### config.mk
export PLATFORM = ihp-sg13g2
export DESIGN_NAME = demux_1_to_3_reg_flat
export DESIGN_NICKNAME = d
export VERILOG_FILES = /design/src/rtl/demux_1_to_3_reg_if.sv /design/src/rtl/demux_1_to_3_reg.sv /design/src/flat_wrapper.sv
export SDC_FILE = /design/constraint.sdc
export NUM_CORES = 1
export LEC_CHECK = 0
export ABC_AREA = 1
export BUFFER_PORTS_ARGS = -buffer_cell sg13g2_buf_2
export CAP_MARGIN = 20
export CORE_MARGIN = 20
export CORE_UTILIZATION = 45
export CTS_BUF_LIST = sg13g2_buf_16
export CTS_CLUSTER_DIAMETER = 30
export DETAILED_ROUTE_END_ITERATION = 10
export PLACE_DENSITY = 0.75
export RECOVER_POWER = 25
export SYNTH_ARGS = -nofsm -noshare
export SYNTH_HDL_FRONTEND = slang
export SYNTH_SLANG_ARGS = --single-unit
### constraint.sdc
create_clock -name clk -period 1.3 [get_ports clk]
set_input_delay 0.13 -clock clk [delete_from_list [all_inputs] [get_ports clk]]
set_output_delay 0.13 -clock clk [all_outputs]
set_load 0.01 [all_outputs]
### src/rtl/demux_1_to_3_reg_if.sv
// Bus bundle for the registered 1-to-3 demultiplexer: one producer port with
// one-hot select, plus three valid/ready destination channels.
interface demux_1_to_3_reg_if #(
    parameter int WORD_LENGTH     = 8,
    parameter int ERR_COUNT_WIDTH = 8
);
    logic [WORD_LENGTH-1:0]     in;
    logic                       in_valid;
    logic                       in_ready;
    logic                       sel_first;
    logic                       sel_second;
    logic                       sel_third;
    logic [WORD_LENGTH-1:0]     first;
    logic                       first_valid;
    logic                       first_ready;
    logic [WORD_LENGTH-1:0]     second;
    logic                       second_valid;
    logic                       second_ready;
    logic [WORD_LENGTH-1:0]     third;
    logic                       third_valid;
    logic                       third_ready;
    logic                       sel_error;
    logic [ERR_COUNT_WIDTH-1:0] err_count;

    // Producer and consumers drive this side.
    modport master (
        output in, in_valid, sel_first, sel_second, sel_third,
               first_ready, second_ready, third_ready,
        input  in_ready, first, first_valid, second, second_valid,
               third, third_valid, sel_error, err_count
    );

    // The demultiplexer itself.
    modport slave (
        input  in, in_valid, sel_first, sel_second, sel_third,
               first_ready, second_ready, third_ready,
        output in_ready, first, first_valid, second, second_valid,
               third, third_valid, sel_error, err_count
    );
endinterface

### src/rtl/demux_1_to_3_reg.sv
// Registered 1-to-3 demultiplexer: a one-hot select steers each accepted word
// into one of three single-entry valid/ready output registers.
module demux_1_to_3_reg #(
    parameter int WORD_LENGTH     = 8,
    parameter int ERR_COUNT_WIDTH = 8
) (
    input  logic                clk,
    input  logic                rst,
    demux_1_to_3_reg_if.slave   bus
);

    function automatic logic is_one_hot3(input logic [2:0] v);
        case (v)
            3'b001, 3'b010, 3'b100: return 1'b1;
            default:                return 1'b0;
        endcase
    endfunction

    logic [2:0]                 sel_s;
    logic [2:0]                 ready_s;
    logic [2:0]                 free_s;
    logic                       sel_ok_s;
    logic                       in_ready_s;
    logic                       accept_s;
    logic [WORD_LENGTH-1:0]     data_r [3];
    logic [2:0]                 valid_r;
    logic                       sel_error_r;
    logic [ERR_COUNT_WIDTH-1:0] err_count_r;

    assign sel_s   = {bus.sel_third, bus.sel_second, bus.sel_first};
    assign ready_s = {bus.third_ready, bus.second_ready, bus.first_ready};
    assign free_s  = ~valid_r | ready_s;

    // Select decode and input handshake; bad selects are always consumed.
    always_comb begin
        sel_ok_s   = is_one_hot3(sel_s);
        in_ready_s = 1'b0;
        if (rst) begin
            in_ready_s = 1'b0;
        end else if (sel_ok_s) begin
            in_ready_s = |(sel_s & free_s);
        end else begin
            in_ready_s = 1'b1;
        end
        accept_s = bus.in_valid && in_ready_s;
    end

    // Channel registers: load on a routed accept, otherwise drain on delivery.
    always_ff @(posedge clk) begin
        if (rst) begin
            for (int k = 0; k < 3; k++) begin
                data_r[k]  <= {WORD_LENGTH{1'b0}};
                valid_r[k] <= 1'b0;
            end
        end else begin
            for (int k = 0; k < 3; k++) begin
                if (accept_s && sel_ok_s && sel_s[k]) begin
                    data_r[k]  <= bus.in;
                    valid_r[k] <= 1'b1;
                end else if (valid_r[k] && ready_s[k]) begin
                    valid_r[k] <= 1'b0;
                end else begin
                    valid_r[k] <= valid_r[k];
                end
            end
        end
    end

    // Dropped-word pulse and saturating error counter.
    always_ff @(posedge clk) begin
        if (rst) begin
            sel_error_r <= 1'b0;
            err_count_r <= {ERR_COUNT_WIDTH{1'b0}};
        end else begin
            sel_error_r <= accept_s && !sel_ok_s;
            if (accept_s && !sel_ok_s && (err_count_r != {ERR_COUNT_WIDTH{1'b1}})) begin
                err_count_r <= err_count_r + {{(ERR_COUNT_WIDTH-1){1'b0}}, 1'b1};
            end else begin
                err_count_r <= err_count_r;
            end
        end
    end

    assign bus.in_ready     = in_ready_s;
    assign bus.first        = data_r[0];
    assign bus.second       = data_r[1];
    assign bus.third        = data_r[2];
    assign bus.first_valid  = valid_r[0];
    assign bus.second_valid = valid_r[1];
    assign bus.third_valid  = valid_r[2];
    assign bus.sel_error    = sel_error_r;
    assign bus.err_count    = err_count_r;

endmodule

### src/flat_wrapper.sv
// flat-port wrapper written by rule: the top's interface ports become plain ports
module demux_1_to_3_reg_flat 
#(
    parameter int WORD_LENGTH     = 8,
    parameter int ERR_COUNT_WIDTH = 8
)
  (clk, rst, bus_in, bus_in_valid, bus_sel_first, bus_sel_second, bus_sel_third, bus_first_ready, bus_second_ready, bus_third_ready, bus_in_ready, bus_first, bus_first_valid, bus_second, bus_second_valid, bus_third, bus_third_valid, bus_sel_error, bus_err_count);
  demux_1_to_3_reg_if #(.WORD_LENGTH(WORD_LENGTH), .ERR_COUNT_WIDTH(ERR_COUNT_WIDTH)) bus_i ();
  input  logic clk;
  input  logic rst;
  input wire logic [$bits(bus_i.in)-1:0] bus_in;
  input wire logic [$bits(bus_i.in_valid)-1:0] bus_in_valid;
  input wire logic [$bits(bus_i.sel_first)-1:0] bus_sel_first;
  input wire logic [$bits(bus_i.sel_second)-1:0] bus_sel_second;
  input wire logic [$bits(bus_i.sel_third)-1:0] bus_sel_third;
  input wire logic [$bits(bus_i.first_ready)-1:0] bus_first_ready;
  input wire logic [$bits(bus_i.second_ready)-1:0] bus_second_ready;
  input wire logic [$bits(bus_i.third_ready)-1:0] bus_third_ready;
  output wire logic [$bits(bus_i.in_ready)-1:0] bus_in_ready;
  output wire logic [$bits(bus_i.first)-1:0] bus_first;
  output wire logic [$bits(bus_i.first_valid)-1:0] bus_first_valid;
  output wire logic [$bits(bus_i.second)-1:0] bus_second;
  output wire logic [$bits(bus_i.second_valid)-1:0] bus_second_valid;
  output wire logic [$bits(bus_i.third)-1:0] bus_third;
  output wire logic [$bits(bus_i.third_valid)-1:0] bus_third_valid;
  output wire logic [$bits(bus_i.sel_error)-1:0] bus_sel_error;
  output wire logic [$bits(bus_i.err_count)-1:0] bus_err_count;
  assign bus_i.in = bus_in;
  assign bus_i.in_valid = bus_in_valid;
  assign bus_i.sel_first = bus_sel_first;
  assign bus_i.sel_second = bus_sel_second;
  assign bus_i.sel_third = bus_sel_third;
  assign bus_i.first_ready = bus_first_ready;
  assign bus_i.second_ready = bus_second_ready;
  assign bus_i.third_ready = bus_third_ready;
  assign bus_in_ready = bus_i.in_ready;
  assign bus_first = bus_i.first;
  assign bus_first_valid = bus_i.first_valid;
  assign bus_second = bus_i.second;
  assign bus_second_valid = bus_i.second_valid;
  assign bus_third = bus_i.third;
  assign bus_third_valid = bus_i.third_valid;
  assign bus_sel_error = bus_i.sel_error;
  assign bus_err_count = bus_i.err_count;
  demux_1_to_3_reg #(.WORD_LENGTH(WORD_LENGTH), .ERR_COUNT_WIDTH(ERR_COUNT_WIDTH)) u_core (.clk(clk), .rst(rst), .bus(bus_i));
endmodule
### ihp-sg13g2_excerpts/config.mk
# From ihp-sg13g2/config.mk (excerpt)
# The design's config.mk overrides what is set with ?=.
export DONT_USE_CELLS += \
sg13g2_lgcp_1 \
sg13g2_sighold \
sg13g2_slgcp_1 \
sg13g2_dfrbp_2
export MIN_ROUTING_LAYER    ?= Metal2
export MAX_ROUTING_LAYER    ?= Metal5
### ihp-sg13g2_excerpts/tech.lef
# From ihp-sg13g2/lef/sg13g2_tech.lef (excerpt)
LAYER Metal1
  TYPE ROUTING ;
  DIRECTION HORIZONTAL ;
  PITCH 0.42 ;
  WIDTH 0.16 ;
END Metal1
LAYER Metal2
  TYPE ROUTING ;
  DIRECTION VERTICAL ;
  PITCH 0.48 ;
  WIDTH 0.20 ;
END Metal2
LAYER Metal3
  TYPE ROUTING ;
  DIRECTION HORIZONTAL ;
  PITCH 0.42 ;
  WIDTH 0.20 ;
END Metal3
LAYER Metal4
  TYPE ROUTING ;
  DIRECTION VERTICAL ;
  PITCH 0.48 ;
  WIDTH 0.20 ;
END Metal4
LAYER Metal5
  TYPE ROUTING ;
  DIRECTION HORIZONTAL ;
  PITCH 0.42 ;
  WIDTH 0.20 ;
END Metal5
# From ihp-sg13g2/lef/sg13g2_stdcell.lef (excerpt)
SITE CoreSite
  CLASS CORE ;
  SIZE 0.48 BY 3.78 ;
END CoreSite
### ihp-sg13g2_excerpts/setRC.tcl
# From ihp-sg13g2/setRC.tcl (excerpt)
# Resistance in kohm and capacitance in pF, per um of wire. Final timing uses extracted values instead.
set_layer_rc -layer Metal2 -resistance 2.53519E-03 -capacitance 1.69121E-04
set_layer_rc -layer Metal3 -resistance 1.54329E-03 -capacitance 1.82832E-04
set_layer_rc -layer Metal4 -resistance 6.31424E-04 -capacitance 1.66454E-04
set_layer_rc -layer Metal5 -resistance 6.84051E-04 -capacitance 8.57431E-05
set_wire_rc -signal -resistance 2.07259E-03 -capacitance 1.73072E-04
set_wire_rc -clock -resistance 2.48603E-03 -capacitance 1.44812E-04
### ihp-sg13g2_excerpts/cells.lib
/* Parts of the Liberty data used for synthesis and timing (excerpt, values as in the source). It
   holds, for a selection of cell families, the type with the most total area after synthesis (run
   1). It also covers part of the worst setup path after synthesis (run 1). Delay tables are given
   for some arcs of that path, cut to the rows and columns near its slews and loads. The other
   tables are samples, cut to their first index points. Other cells, attributes and tables are
   omitted. */
/* ihp-sg13g2/lib/sg13g2_stdcell_typ_1p20V_25C.lib */
library (sg13g2_stdcell_typ_1p20V_25C) {
  delay_model : table_lookup;
  capacitive_load_unit (1,pf);
  leakage_power_unit : "1pW";
  time_unit : "1ns";
  voltage_unit : "1V";
  nom_temperature : 25;
  nom_voltage : 1.2;
  operating_conditions (sg13g2_stdcell_typ_1p20V_25C) {
    process : 1;
    temperature : 25;
    voltage : 1.2;
  }
  power_lut_template (POWER_7x7ds1) {
    variable_1 : input_transition_time;
    variable_2 : total_output_net_capacitance;
  }
  lu_table_template (TIMING_DELAY_7x7ds1) {
    variable_1 : input_net_transition;
    variable_2 : total_output_net_capacitance;
  }
  power_lut_template (passive_POWER_7x1ds1) {
    variable_1 : input_transition_time;
  }
  cell (sg13g2_a21oi_1) {
    area : 9.072;
    cell_leakage_power : 114.477;
    pin (Y) {
      direction : "output";
      function : "!((A1*A2)+B1)";
      max_capacitance : 0.3;
    }
    pin (A1) {
      direction : "input";
      capacitance : 0.00301392;
    }
    pin (A2) {
      direction : "input";
      capacitance : 0.00304949;
    }
    pin (B1) {
      direction : "input";
      capacitance : 0.00287829;
    }
  }
  cell (sg13g2_dfrbpq_1) {
    area : 48.9888;
    cell_leakage_power : 510.516;
    pin (Q) {
      direction : "output";
      function : "IQ";
      max_capacitance : 0.3;
      timing () {
        related_pin : "CLK";
        timing_sense : non_unate;
        timing_type : rising_edge;
        cell_rise (TIMING_DELAY_7x7ds1) {
          index_1 ("0.0186, 0.0966, 0.174");
          index_2 ("0.0234, 0.039");
          values ( \
            "0.221556, 0.264872", \
            "0.259702, 0.303134", \
            "0.28525, 0.328671" \
          );
        }
      }
    }
    pin (CLK) {
      direction : "input";
      capacitance : 0.00276968;
      internal_power () {
        rise_power (passive_POWER_7x1ds1) {
          index_1 ("0.0186, 0.0966");
          values ( \
            "0.0110468, 0.0106605" \
          );
        }
      }
    }
    pin (D) {
      direction : "input";
      capacitance : 0.00141962;
    }
    pin (RESET_B) {
      direction : "input";
      capacitance : 0.00508666;
    }
    ff (IQ,IQN) {
      clear : "RESET_B'";
      clocked_on : "CLK";
      next_state : "D";
    }
  }
  cell (sg13g2_nand2_1) {
    area : 7.2576;
    cell_leakage_power : 81.2456;
    pin (Y) {
      direction : "output";
      function : "!(A*B)";
      max_capacitance : 0.3;
      internal_power () {
        related_pin : "B";
        rise_power (POWER_7x7ds1) {
          index_1 ("0.0186, 0.0966, 0.174");
          index_2 ("0.001, 0.0234");
          values ( \
            "0.00191815, 0.00206323", \
            "0.00176814, 0.00192937", \
            "0.00188254, 0.00186873" \
          );
        }
      }
    }
    pin (A) {
      direction : "input";
      capacitance : 0.00288593;
    }
    pin (B) {
      direction : "input";
      capacitance : 0.00297812;
    }
  }
  cell (sg13g2_nand2_2) {
    area : 10.8864;
    pin (Y) {
      direction : "output";
      function : "!(A*B)";
      max_capacitance : 0.6;
      timing () {
        related_pin : "A";
        timing_sense : negative_unate;
        timing_type : combinational;
        cell_fall (TIMING_DELAY_7x7ds1) {
          index_1 ("0.0186, 0.0966, 0.174");
          index_2 ("0.001, 0.0468, 0.078");
          values ( \
            "0.027759, 0.128487, 0.194985", \
            "0.0486642, 0.169885, 0.237191", \
            "0.0604594, 0.205843, 0.277278" \
          );
        }
      }
    }
    pin (A) {
      direction : "input";
      capacitance : 0.00559162;
    }
    pin (B) {
      direction : "input";
      capacitance : 0.00571313;
    }
  }
  cell (sg13g2_nor2_1) {
    area : 7.2576;
    pin (Y) {
      direction : "output";
      function : "!(A+B)";
      max_capacitance : 0.3;
      timing () {
        related_pin : "B";
        timing_sense : negative_unate;
        timing_type : combinational;
        cell_fall (TIMING_DELAY_7x7ds1) {
          index_1 ("0.0186, 0.0966");
          index_2 ("0.001, 0.0234, 0.039");
          values ( \
            "0.0219387, 0.0737406, 0.108211", \
            "0.0431965, 0.119781, 0.157191" \
          );
        }
      }
    }
    pin (A) {
      direction : "input";
      capacitance : 0.00304068;
    }
    pin (B) {
      direction : "input";
      capacitance : 0.00291906;
    }
  }
  cell (sg13g2_nor2b_1) {
    area : 9.072;
    cell_leakage_power : 130.258;
    pin (Y) {
      direction : "output";
      function : "!(A+!B_N)";
      max_capacitance : 0.3;
    }
    pin (A) {
      direction : "input";
      capacitance : 0.00292348;
    }
    pin (B_N) {
      direction : "input";
      capacitance : 0.00226593;
    }
  }
  cell (sg13g2_nor2b_2) {
    area : 12.7008;
    pin (Y) {
      direction : "output";
      function : "!(A+!B_N)";
      max_capacitance : 0.6;
      timing () {
        related_pin : "A";
        timing_sense : negative_unate;
        timing_type : combinational;
        cell_rise (TIMING_DELAY_7x7ds1) {
          index_1 ("0.0186, 0.0966");
          index_2 ("0.001, 0.0468");
          values ( \
            "0.0307219, 0.166918", \
            "0.0513053, 0.202243" \
          );
        }
      }
    }
    pin (A) {
      direction : "input";
      capacitance : 0.00567165;
    }
    pin (B_N) {
      direction : "input";
      capacitance : 0.00268047;
    }
  }
  cell (sg13g2_nor3_2) {
    area : 16.3296;
    pin (Y) {
      direction : "output";
      function : "!(A+B+C)";
      max_capacitance : 0.6;
      timing () {
        related_pin : "C";
        timing_sense : negative_unate;
        timing_type : combinational;
        cell_rise (TIMING_DELAY_7x7ds1) {
          index_1 ("0.0186, 0.0966");
          index_2 ("0.001, 0.0468");
          values ( \
            "0.0462979, 0.253526", \
            "0.0695274, 0.282839" \
          );
        }
      }
    }
    pin (A) {
      direction : "input";
      capacitance : 0.00575969;
    }
    pin (B) {
      direction : "input";
      capacitance : 0.0057518;
    }
    pin (C) {
      direction : "input";
      capacitance : 0.00557185;
    }
  }
}
**Word-level counts from Yosys, hierarchy flattened**

Memory sizes are Yosys's and may differ from the RTL's.
Index checks and enable logic that the tools add are counted.

- Flip-flop bits (word level): 12
- Latch bits: 0
- Bits in writable memories: 24
- ROM bits: 0
- Bits of input ports: 17
- Output and inout port bits: 37
- Memories kept: 1

- Add/sub/neg operators: 1
- $mul: 0
- Div/mod/pow operators: 0
- Magnitude comparators: 0
- Equality and inequality tests: 4
- Shifts and indexed selects: 0
- Mux-type cells: 23
- Bitwise gates (word level): 6
- Reduce and logical (&&, ||, !) cells: 16

Memory list:

| name | words | width | rd ports | clocked after memory_dff | write ports | line | text |
|---|---|---|---|---|---|---|---|
| u_core.data_r | 3 | 8 | 3 | 0 | 3 | demux_1_to_3_reg.sv:25 | `logic [WORD_LENGTH-1:0] data_r [3];` |

Operators with widths:

| cell | count |
|---|---|
| 2-to-1 mux 8 bit | 3 |
| 2-to-1 mux 1 bit | 20 |
| logical AND 1 bit | 10 |
| adder 8 x 1 -> 8 bit (second input constant) | 1 |
| inequality test 8 bit (second input constant) | 1 |
| nonzero test 2 bit | 3 |
| OR reduction 3 bit | 2 |
| AND 3 bit | 1 |
| equality test 3 x 1 -> 1 bit (second input constant) | 1 |
| equality test 3 x 2 -> 1 bit (second input constant) | 1 |
| equality test 3 bit (second input constant) | 1 |
| NOT 3 bit | 1 |
| OR 1 bit | 3 |
| OR 3 bit | 1 |
| zero test 1 bit | 1 |

**Logic depth before layout (Yosys ltp)**

Gate-level depths: netlist (run 1).

- Word-level depth: 13
- Gate-level depth with buffers: 11

**Worst setup path after synthesis (run 1)**

No wires, ideal clock.

- Path kind: flip-flop to flip-flop
- From: register u_core.err_count_r[0], in the netlist u_core.bus.err_count[0]
- To: register u_core.err_count_r[0], in the netlist u_core.bus.err_count[0]
- Arrival: 0.915 ns
- Data required time: 1.170 ns
- Setup slack: 0.255 ns
- Stages on the path, launching flop included: 9
- Path buffers: 0
- Clock period less this slack: 1.045 ns
- Cells stage by stage: dfrbpq_1 -> nand2_2 -> nor3_2 -> nand2_2 -> nor2b_2 -> nand3_1 -> nand2_2 -> nor2_1 -> nor3_1

- Cells in the longest elaborated chain, start to end: 2
- Elaborated cells on any way between the ends: 3
- Classes of those cells: 1 x add/sub; 1 x eq/ne; 1 x reduce/logical

RTL lines:

| item | line | text |
|---|---|---|
| start, declared | demux_1_to_3_reg.sv:28 | `logic [ERR_COUNT_WIDTH-1:0] err_count_r;` |
| start signal, assigned | demux_1_to_3_reg.sv:73 | `err_count_r <= {ERR_COUNT_WIDTH{1'b0}};` |
| start signal, assigned | demux_1_to_3_reg.sv:77 | `err_count_r <= err_count_r + {{(ERR_COUNT_WIDTH-1){1'b0}}, 1'b1};` |
| start signal, assigned | demux_1_to_3_reg.sv:79 | `err_count_r <= err_count_r;` |
| parallel branches: the longest is 2 deep, another holds adder 8 x 1 -> 8 bit | - |  |

Several ways; the timed one is not identified.
A chain may end at the register's enable or synchronous reset.

**Final worst setup path (run 1)**

Same ends and word-level chain as after synthesis.

**The excerpt's cells in the synthesized netlist (run 1)**

Instances and area:

| cell type | count | area of all instances (um2) |
|---|---|---|
| dfrbpq_1 | 36 | 1763.6 |
| nand2_1 | 28 | 203.2 |
| nor2b_1 | 22 | 199.6 |
| nor2_1 | 27 | 196.0 |
| a21oi_1 | 8 | 72.6 |
| nand2_2 | 5 | 54.4 |
| nor2b_2 | 3 | 38.1 |
| nor3_2 | 2 | 32.7 |
| types not in the excerpt (12) | 68 | 595.1 |
| all cells | 199 | 3155.2 |

**Slew, load and delay along the worst setup path after synthesis (run 1)**

No wires, ideal clock.

- Path kind: flip-flop to flip-flop
- Launch clock arrival: 0.0000 ns

Arcs:

| cell type | timing arc | edges | input transition (ns) | output load (pF) | cell delay (ns) | arrival at the output (ns) |
|---|---|---|---|---|---|---|
| dfrbpq_1 | CLK to Q | rise to rise | 0.0000 | 0.0245 | 0.2154 | 0.2154 |
| nand2_2 | A to Y | rise to fall | 0.1074 | 0.0118 | 0.0796 | 0.2950 |
| nor3_2 | C to Y | fall to rise | 0.0613 | 0.0080 | 0.0911 | 0.3861 |
| nand2_2 | A to Y | rise to fall | 0.0919 | 0.0139 | 0.0811 | 0.4672 |
| nor2b_2 | A to Y | fall to rise | 0.0644 | 0.0091 | 0.0685 | 0.5357 |
| nand3_1 | A to Y | rise to fall | 0.0631 | 0.0142 | 0.1428 | 0.6785 |
| nand2_2 | A to Y | fall to rise | 0.1427 | 0.0254 | 0.1003 | 0.7788 |
| nor2_1 | B to Y | rise to fall | 0.0820 | 0.0059 | 0.0549 | 0.8337 |
| nor3_1 | B to Y | fall to rise | 0.0375 | 0.0014 | 0.0811 | 0.9148 |

- Arrival: 0.9148 ns
- Data required time: 1.1700 ns
- Setup slack: 0.2552 ns

==> out/metrics.cfg, run 1 <==
[yosys]
ys_warn_count=1
muxShareOfSynthArea_pct=0
synth-xor-area-share_pct=0.9201
ys_types=20
postSynthAreaPerCell_um2=15.86
ys_ff_latch=36
synth_flop_cell=dfrbpq_1
syn-cell-area_um2=3155
synth_cells=199
synth_comb_area_leader=simple AND/OR/NAND/NOR gates
synth_compound_area_share_pct=3.163
synth_seq_area_share_pct=55.89
yosys.area_share.simple_pct=35.14

[sta]
slew_headroom_pct=92.47
drv_fanout=0
tightest_slew_ps=188.8
slew_viol_final=0
fin_tns_setup_ps=0
rsz0062_at_grt=no
fin_crit_ps=1108
setup_viol=0
finClkSkew_ps=1.933
period_share_pct=85.21
fmax_ghz=0.9028
hold_viol=0

[clock_tree]
path_clk_slew_ps=20
cts_setup_buffers=0
cts_resized=0
clock_sinks=36
clk_path_buf_depth=2
cts_tree=built
cts_buffers=9
htreeDepth=3
cts-root-buf=buf_16
clkLatencyLatePin_ps=160
holdBufCountCts=0

[floorplan]
die_area_um2=15310
num_rows=21
ios=54
initial_core_util_pct=47.59
die_width_um=123.7
tap_cells=0
dieHeight_um=123.7
design.core.area_um2=6630

[global_route]
grt_max_degree=9
grt_pass1_vias=1605
grt_antenna_before_repair=0
grtUsageTotal_pct=5.950
grt_pass1_wl_mm=10.04
overflow=0

[setup_path]
path_buf_inv=0
cp_max_fo=8
arrival_ps=1130
start_kind=flop
crit_top_cell=nand2_2
rrSetupSlack_ps=190
r2r_cells=8
crit_slowest_cell=dfrbpq_1
cp_top_family=simple AND/OR/NAND/NOR gates
critPathRequiredTime_ps=1320
rr_endpoint=u_core.bus.err_count[0]
path_class=flop to flop
r2r-start=u_core.bus.err_count[0]
worst_setup_path_end_kind=flop
crit_path_max_incr_delay_ps=220
path_cells=nand2_2 > nor3_2 > nand2_2 > nor2b_2 > nand3_1 > nand2_2 > nor2_1 > nor3_1

[route]
routedWlPerCell_um=20.33
drt_first_iter_violations=65
ant_nets=0
dr.pass1.iters=4
vias=1494
via_per_inst=4.882
drc=0
totalWireLength_mm=6.222

[cells_and_area]
stdcell_area_um2=4331
drive_gt1_share_pct=19.61
fillCellCount=369
nets=321
final_cell_mix=36 x buf_2, 36 x dfrbpq_1, 36 x tiehi
area_growth_pct=37.26
antenna_cells=0

[power]
combinationalPowerShare_pct=5.8
p_per_area_nw_per_um2=728.9
power.share.sequential_pct=50.2
leakagePower_nw=165.4
switching_share_pct=15.92
pwr-share-clk_pct=44.0
p_sw_uw=502.7
internal_power_mw=2.654
peakVddDrop_v=0.005353

[place]
hpwl_mm=4.910
io_buffers=53
placed_area_um2=3934
gp_congestion=0.5223

[hold_path]
hold_class=input pin to flop
min_to=u_core.valid_r[2]
hold_depth=4
hold_start=bus_third_ready

[outcome]
outcome=finished, final reports clean

[flow_run]
cap_viol_max_count=0

==> area by class of cell <==
cell class	instances	area (um^2)	area share, %
clock buffer	9	408.2	9.426
clock inverter	4	21.77	0.5027
multi-input combinational	142	1237	28.57
inverter	13	78.02	1.801
tie	36	261.3	6.033
timing repair buffer	66	560.7	12.95
sequential	36	1764	40.72
==> through the flow <==
stage	worst slack [ps]	instances	hold slack [ps]	power [mW]	utilization (%)
final	192.3	306	208.3	3.157	65.33
after global placement	163.4	293	294.7	1.783	59.33
after floorplan	255.2	234	258.9	1.695	-
after CTS	176.7	306	199.6	3.183	65.82
after detailed placement	142.5	293	294.1	1.786	59.33
after global routing	43.56	306	221.4	3.252	65.33
==> kinds of logic (layout without fill, tap and decap cells) <==
| logic type | count (synthesis) | in the layout |
|---|---|---|
| buf+inv | 20 | 92 |
| compound gates | 11 | 11 |
| xor+xnor | 2 | 2 |
| flops | 36 | 36 |
| simple gates | 129 | 129 |
| other cells | 1 | 36 |
==> power groups by stage <==
stage,clock network [mW],registers (mW),logic (mW)
floorplan,0,1.60,0.0923
detailed placement,0,1.59,0.191
global placement,0,1.59,0.189
global route,1.45,1.59,0.211
CTS,1.41,1.58,0.193
finish,1.39,1.58,0.184
==> synthesized netlist by cell type, types with 3 or more instances <==
cell	number	area share (%)
nor2_1	27	6.2
nor2b_1	22	6.3
o21ai_1	3	0.86
a21oi_1	8	2.3
nand3_1	15	4.3
nand2b_1	8	2.3
buf_1	3	0.69
inv_1	9	1.6
nand2_2	5	1.7
dfrbpq_1	36	56
nor2b_2	3	1.2
inv_2	4	0.92
nor3_1	17	4.9
nand2_1	28	6.4
==> layer usage <==
metal | vias up | routed length (um) | global-route usage [%]
Metal5 | - | 0 | 0
Metal4 | 0 | 87 | 0
Metal3 | 19 | 2873 | 9.550
Metal2 | 633 | 3261 | 14.92
Metal1 | 842 | - | -
==> how the worst max path moves through the flow <==
stage,startpoint,endpoint,depth (start not counted)
after floorplan,u_core.bus.err_count[0],u_core.bus.err_count[0],8
after global routing,u_core.valid_r[2],u_core.data_r[0][16],8
final,u_core.bus.err_count[0],u_core.bus.err_count[0],8
after detailed placement,bus_sel_first,u_core.data_r[0][19],10
after global placement,bus_sel_first,u_core.data_r[0][9],10
after CTS,u_core.valid_r[2],u_core.data_r[0][19],8
==> flip-flops by register name (all words and copies together) (netlist names) <==
signal,flops
u_core.bus.err_count,8
u_core.bus.sel_error,1
u_core.data_r,24
u_core.valid_r,3
==> worst min-delay path, stage by stage <==
cell,delay (ps)
buf_2,50
inv_1,30
nand2_1,50
a21oi_1,70
(Power assumes the default switching activity.)
==> run 2, diff against run 1 <==
--- a/config.mk
+++ b/config.mk
@@ -14,7 +14,6 @@
 export CTS_CLUSTER_DIAMETER = 30
 export DETAILED_ROUTE_END_ITERATION = 10
 export PLACE_DENSITY = 0.75
-export RECOVER_POWER = 25
 export SYNTH_ARGS = -nofsm -noshare
 export SYNTH_HDL_FRONTEND = slang
 export SYNTH_SLANG_ARGS = --single-unit
==> run 2 against run 1 <==
  * Sequential power about the same
  * First-iteration DRC count decreased by 11%
  * Sequential share of layout area decreased by 0.30 points
  * Wire length rose by 0.53%
  * Worst setup slack about the same
  * Flip-flop and latch count unchanged
  * Maximum frequency about the same
  * Worst hold slack barely moved
  * Register-to-register slack about the same
  * Critical endpoint unchanged
==> out/metrics.cfg, run 2 (synthesis gave the netlist of run 1 again) <==
[outcome]
outcome=finished, final reports clean  ; unchanged

[floorplan]
initial_core_util_pct=47.59  ; unchanged
die_area_um2=15310  ; unchanged
design.core.area_um2=6630  ; unchanged
dieHeight_um=123.7  ; unchanged
num_rows=21  ; unchanged
tap_cells=0  ; unchanged
ios=54  ; unchanged
die_width_um=123.7  ; unchanged

[flow_run]
cap_viol_max_count=0  ; unchanged

[sta]
tightest_slew_ps=189.3  ; was 188.8 ps
fin_crit_ps=1108  ; about the same
slew_viol_final=0  ; unchanged
fmax_ghz=0.9028  ; about the same
drv_fanout=0  ; unchanged
hold_viol=0  ; unchanged
setup_viol=0  ; unchanged
slew_headroom_pct=92.45  ; was 92.47%
finClkSkew_ps=1.814  ; was 1.933 ps
rsz0062_at_grt=no  ; unchanged
period_share_pct=85.21  ; about the same
fin_tns_setup_ps=0  ; unchanged

[place]
io_buffers=53  ; unchanged
gp_congestion=0.5223  ; unchanged
hpwl_mm=4.910  ; unchanged

[cells_and_area]
multiInputGateArea_um2=1237  ; unchanged
top_register=u_core.data_r  ; unchanged
layout_commonest_cell=buf_2
fillCellCount=356  ; was 369
drive_gt1_share_pct=25.49  ; was 19.61%
utilization_pct=65.82  ; was 65.33%
area_growth_pct=38.30  ; was 37.26%
final_cell_mix=54 x buf_2, 36 x dfrbpq_1, 36 x tiehi  ; was 36 x buf_2, 36 x dfrbpq_1, 36 x tiehi
ff_latch_area_um2=1764  ; unchanged
nets=321  ; unchanged
largest_reg_flops=24  ; unchanged
antenna_cells=0  ; unchanged

[setup_path]
r2r_cells=8  ; unchanged
path_class=flop to flop  ; unchanged
crit_path_max_incr_delay_ps=220  ; about the same
start_kind=flop  ; unchanged
path_cells=nand2_2 > nor3_2 > nand2_2 > nor2b_2 > nand3_1 > nand2_2 > nor2_1 > nor3_1  ; unchanged
critPathRequiredTime_ps=1320  ; about the same
rrSetupSlack_ps=190  ; about the same
cp_top_family=simple AND/OR/NAND/NOR gates  ; unchanged
rr_endpoint=u_core.bus.err_count[0]  ; unchanged
r2r-start=u_core.bus.err_count[0]  ; unchanged
path_buf_inv=0  ; unchanged
crit_top_cell=nand2_2  ; unchanged
cp_max_fo=8  ; unchanged
worst_setup_path_end_kind=flop  ; unchanged
arrival_ps=1130  ; about the same
crit_slowest_cell=dfrbpq_1  ; unchanged

[route]
totalWireLength_mm=6.255  ; was 6.222 mm
drt_first_iter_violations=58  ; was 65
routedWlPerCell_um=20.44  ; was 20.33 um
drc=0  ; unchanged
ant_nets=0  ; unchanged
vias=1488  ; was 1494
via_per_inst=4.863  ; was 4.882
dr.pass1.iters=4  ; unchanged

[clock_tree]
cts_setup_buffers=0  ; unchanged
cts-root-buf=buf_16  ; unchanged
cts_buffers=9  ; unchanged
clkLatencyLatePin_ps=160  ; about the same
clk_path_buf_depth=2  ; unchanged
clock_sinks=36  ; unchanged
path_clk_slew_ps=20  ; about the same
cts_resized=0  ; unchanged
cts_tree=built  ; unchanged
holdBufCountCts=0  ; unchanged
htreeDepth=3  ; unchanged

[hold_path]
min_to=u_core.valid_r[2]  ; unchanged
hold_class=input pin to flop  ; unchanged
hold_depth=4  ; unchanged
hold_start=bus_third_ready  ; unchanged

[power]
peakVddDrop_v=0.005729  ; was 0.005353 V
leakagePower_nw=166.8  ; was 165.4 nW
power_mw=3.165  ; was 3.157 mW
p_per_area_nw_per_um2=725.3  ; was 728.9 nW/um^2

[global_route]
use_metal3_pct=9.550  ; unchanged
use_metal4_pct=0  ; unchanged
metal2_usage_pct=14.92  ; unchanged
grt_pass1_vias=1605  ; unchanged
grt_pass1_wl_mm=10.04  ; unchanged
grt_antenna_before_repair=0  ; unchanged
grt_max_degree=9  ; unchanged
grtUsageTotal_pct=5.950  ; unchanged
overflow=0  ; unchanged
grt_busiest_layer=Metal2  ; unchanged

run 2: cell types whose count changed in the layout (fill, tap and decap cells not counted):
cell / delta
buf_2: +18
buf_1: -18
run 2: metal layers:
layer / vias to the layer above / part of all wire, % / wire (um)
Metal1: 841 / - / -
Metal2: 633 / 54 / 3352
Metal3: 14 / 46 / 2857
Metal4: 0 / 0.74 / 46
Metal5: - / 0 / 0
run 2: power by group:
part | switching (mW) | internal, mW
logic | 0.107 | 0.0834
registers | 0.0191 | 1.57
clock network | 0.377 | 1.01
run 2: worst reg2reg max path, delay by kind of cell (launching register included):
kind,cells,stage delay (ps)
flops,1,220
simple gates,8,750
run 2: how the worst max path moves through the flow:
stage                             from                 endpoint  slack (ps)  cells past startpoint
6_report       u_core.bus.err_count[0]  u_core.bus.err_count[0]         190                      8
5_1_grt              u_core.valid_r[1]     u_core.data_r[0][16]          40                      9
3_5_place_dp             bus_sel_first     u_core.data_r[0][19]         140                     10
4_1_cts              u_core.valid_r[2]     u_core.data_r[0][19]         180                      8
2_1_floorplan  u_core.bus.err_count[0]  u_core.bus.err_count[0]         260                      8
3_3_place_gp             bus_sel_first      u_core.data_r[0][9]         160                     10
run 2: final cells by class:
cell class                      count  share of cell area (%)
Inverter                           13                   1.788
Clock buffer                        9                   9.356
Tie cell                           36                   5.988
Clock inverter                      4                  0.4990
Sequential cell                    36                   40.42
Timing Repair Buffer               66                   13.60
Multi-Input combinational cell    142                   28.36
run 2: per-stage QoR:
step	instance area, um^2	instances	setup WS [ps]	hold WS, ps
after floorplan	3409	234	255.2	258.9
after global placement	3934	293	163.4	294.7
after detailed placement	3934	293	142.5	294.1
after CTS	4364	306	176.7	199.6
after global routing	4364	306	42.08	221.4
final	4364	306	192.3	208.4
==> run 3, diff against run 2 <==
--- a/config.mk
+++ b/config.mk
@@ -14,6 +14,7 @@
 export CTS_CLUSTER_DIAMETER = 30
 export DETAILED_ROUTE_END_ITERATION = 10
 export PLACE_DENSITY = 0.75
+export SETUP_SLACK_MARGIN = 0.5
 export SYNTH_ARGS = -nofsm -noshare
 export SYNTH_HDL_FRONTEND = slang
 export SYNTH_SLANG_ARGS = --single-unit
==> run 3 against run 2 <==
  * Combinational power is 18% higher
  * Sequential power is essentially flat
  * Power grew 1.5%
  * Clock skew is essentially flat
  * Non-clock buffer count rose by 31
  * Register-to-register slack hardly changed
  * Via count increased by 14%
  * Wire length up 17%
  * Sequential share of layout area fell by 3.5 points
  * Critical endpoint is now u_core.bus.err_count[2]
  * Maximum frequency up 0.61%
==> out/metrics.cfg, run 3 (synthesis gave the netlist of run 1 again) <==
[outcome]
outcome=finished, final reports clean  ; unchanged

[global_route]
grtUsageTotal_pct=6.539  ; was 5.950%
grt_pass1_wl_mm=11.25  ; was 10.04 mm
overflow=0  ; unchanged
grt_pass1_vias=1763  ; was 1605
grt_antenna_before_repair=0  ; unchanged
grt_max_degree=9  ; unchanged

[sta]
slew_viol_final=0  ; unchanged
hold_viol=0  ; unchanged
finClkSkew_ps=2.203  ; was 1.814 ps
fin_tns_setup_ps=0  ; unchanged
slew_headroom_pct=92.14  ; was 92.45%
period_share_pct=84.69  ; was 85.21%
drv_fanout=0  ; unchanged
tightest_slew_ps=197.2  ; was 189.3 ps
fmax_ghz=0.9083  ; was 0.9028 GHz
fin_crit_ps=1101  ; was 1108 ps
rsz0062_at_grt=yes  ; was no
setup_viol=0  ; unchanged

[route]
drt_first_iter_violations=87  ; was 58
via_per_inst=5.012  ; was 4.863
dr.pass1.iters=4  ; unchanged
ant_nets=0  ; unchanged
drc=0  ; unchanged
totalWireLength_mm=7.309  ; was 6.255 mm
vias=1699  ; was 1488
routedWlPerCell_um=21.56  ; was 20.44 um

[clock_tree]
clock_sinks=36  ; unchanged
path_clk_slew_ps=20  ; about the same
cts_buffers=9  ; unchanged
cts_tree=built  ; unchanged
cts-root-buf=buf_16  ; unchanged
clkLatencyLatePin_ps=160  ; about the same
clk_path_buf_depth=2  ; unchanged
holdBufCountCts=0  ; unchanged
htreeDepth=3  ; unchanged

[floorplan]
ios=54  ; unchanged
dieHeight_um=123.7  ; unchanged
die_width_um=123.7  ; unchanged
die_area_um2=15310  ; unchanged
initial_core_util_pct=47.59  ; unchanged
tap_cells=0  ; unchanged
design.core.area_um2=6630  ; unchanged
num_rows=21  ; unchanged

[cells_and_area]
largest_reg_flops=24  ; unchanged
final_cell_mix=62 x buf_2, 36 x tiehi, 29 x dfrbpq_1  ; was 54 x buf_2, 36 x dfrbpq_1, 36 x tiehi
layout_commonest_cell=buf_2  ; unchanged
antenna_cells=0  ; unchanged
top_register=u_core.data_r  ; unchanged
area_growth_pct=52.62  ; was 38.30%
nets=352  ; was 321
drive_gt1_share_pct=36.58  ; was 25.49%
stdcell_count=339  ; was 306
fillCellCount=312  ; was 356

[hold_path]
min_to=u_core.valid_r[1]  ; was u_core.valid_r[2]
hold_start=rst  ; was bus_third_ready
hold_class=input pin to flop  ; unchanged
hold_depth=2  ; was 4

[setup_path]
path_buf_inv=8  ; was 0
start_kind=flop  ; unchanged
worst_setup_path_end_kind=flop  ; unchanged
rrSetupSlack_ps=200  ; was 190 ps
crit_slowest_cell=dfrbpq_2  ; was dfrbpq_1
critPathRequiredTime_ps=1340  ; was 1320 ps
cp_max_fo=2  ; was 8
crit_top_cell=buf_1  ; was nand2_2
crit_path_max_incr_delay_ps=190  ; was 220 ps
rr_endpoint=u_core.bus.err_count[2]  ; was u_core.bus.err_count[0]
arrival_ps=1140  ; was 1130 ps
r2r-start=u_core.bus.err_count[0]  ; unchanged
path_cells=nand2_2 > buf_1 > buf_1 > buf_1 > buf_2 > buf_1 > buf_2 > buf_1 > buf_2 > nor2_1 > nor2_1 > nor2_2  ; was nand2_2 > nor3_2 > nand2_2 > nor2b_2 > nand3_1 > nand2_2 > nor2_1 > nor3_1
path_class=flop to flop  ; unchanged
r2r_cells=12  ; was 8
cp_top_family=buffers and inverters  ; was simple AND/OR/NAND/NOR gates

[place]
dp.cells=292  ; was 293
gp_congestion=0.5256  ; was 0.5223
io_buffers=53  ; unchanged
hpwl_mm=4.995  ; was 4.910 mm

[power]
leakagePower_nw=149.8  ; was 166.8 nW
p_per_area_nw_per_um2=666.9  ; was 725.3 nW/um^2
peakVddDrop_v=0.009102  ; was 0.005729 V

[flow_run]
cap_viol_max_count=0  ; unchanged

==> run 3: cell count changes in the layout (fill, tap and decap cells not counted), sizes merged <==
cell,previous run,this run
buf,75,106
inv,17,19
==> run 3: timing repair <==
item / CTS / global route
setup buffers: 26 / 6
setup endpoints to repair: 36 / 36
pin swaps: 19 / 18
resized for setup: 26 / 12
==> run 3: area by class of cell <==
class	instances	area [um^2]	area share [%]
tie	36	261.3	5.426
clock buffer	9	408.2	8.478
inverter	13	90.72	1.884
clock inverter	6	32.66	0.6782
multi-input combinational	142	1334	27.69
sequential	36	1776	36.89
timing repair buffer	97	912.6	18.95
==> run 3: metrics by stage <==
stage / worst slack, ps / power [mW] / utilization, % / cell area [um^2] / hold slack [ps]
4_1_cts: 248.5 / 3.218 / 71.21 / 4721 / 160.2
6_report: 199.0 / 3.211 / 72.63 / 4815 / 174.2
3_3_place_gp: 175.8 / 1.786 / 59.55 / 3948 / 293.6
2_1_floorplan: 295.6 / 1.698 / - / 3444 / 258.9
3_5_place_dp: 108.8 / 1.789 / 59.55 / 3948 / 295.8
5_1_grt: 128.3 / 3.304 / 72.63 / 4815 / 179.5
==> run 3: per-layer routing <==
layer,global-route usage [%],up-vias,routed length [um]
Metal5,0,-,0
Metal4,0,0,228
Metal3,9.641,35,3053
Metal2,17.54,755,4027
Metal1,-,909,-
==> run 3: how the worst max path moves through the flow <==
stage                                  from                 endpoint  depth (start not counted)  slack, ps
floorplan           u_core.bus.err_count[1]  u_core.bus.err_count[0]                          8        300
global placement    u_core.bus.err_count[0]  u_core.bus.err_count[0]                          8        180
detailed placement            bus_sel_first      u_core.data_r[0][6]                         10        110
CTS                 u_core.bus.err_count[0]  u_core.bus.err_count[1]                          8        250
global route        u_core.bus.err_count[0]  u_core.bus.err_count[2]                         12        130
finish              u_core.bus.err_count[0]  u_core.bus.err_count[2]                         12        200
==> run 3: power breakdown <==
group / internal (mW) / switching [mW]
sequential: 1.57 / 0.0186
combinational: 0.0994 / 0.125
clock: 1.02 / 0.384
total: 2.68 / 0.528
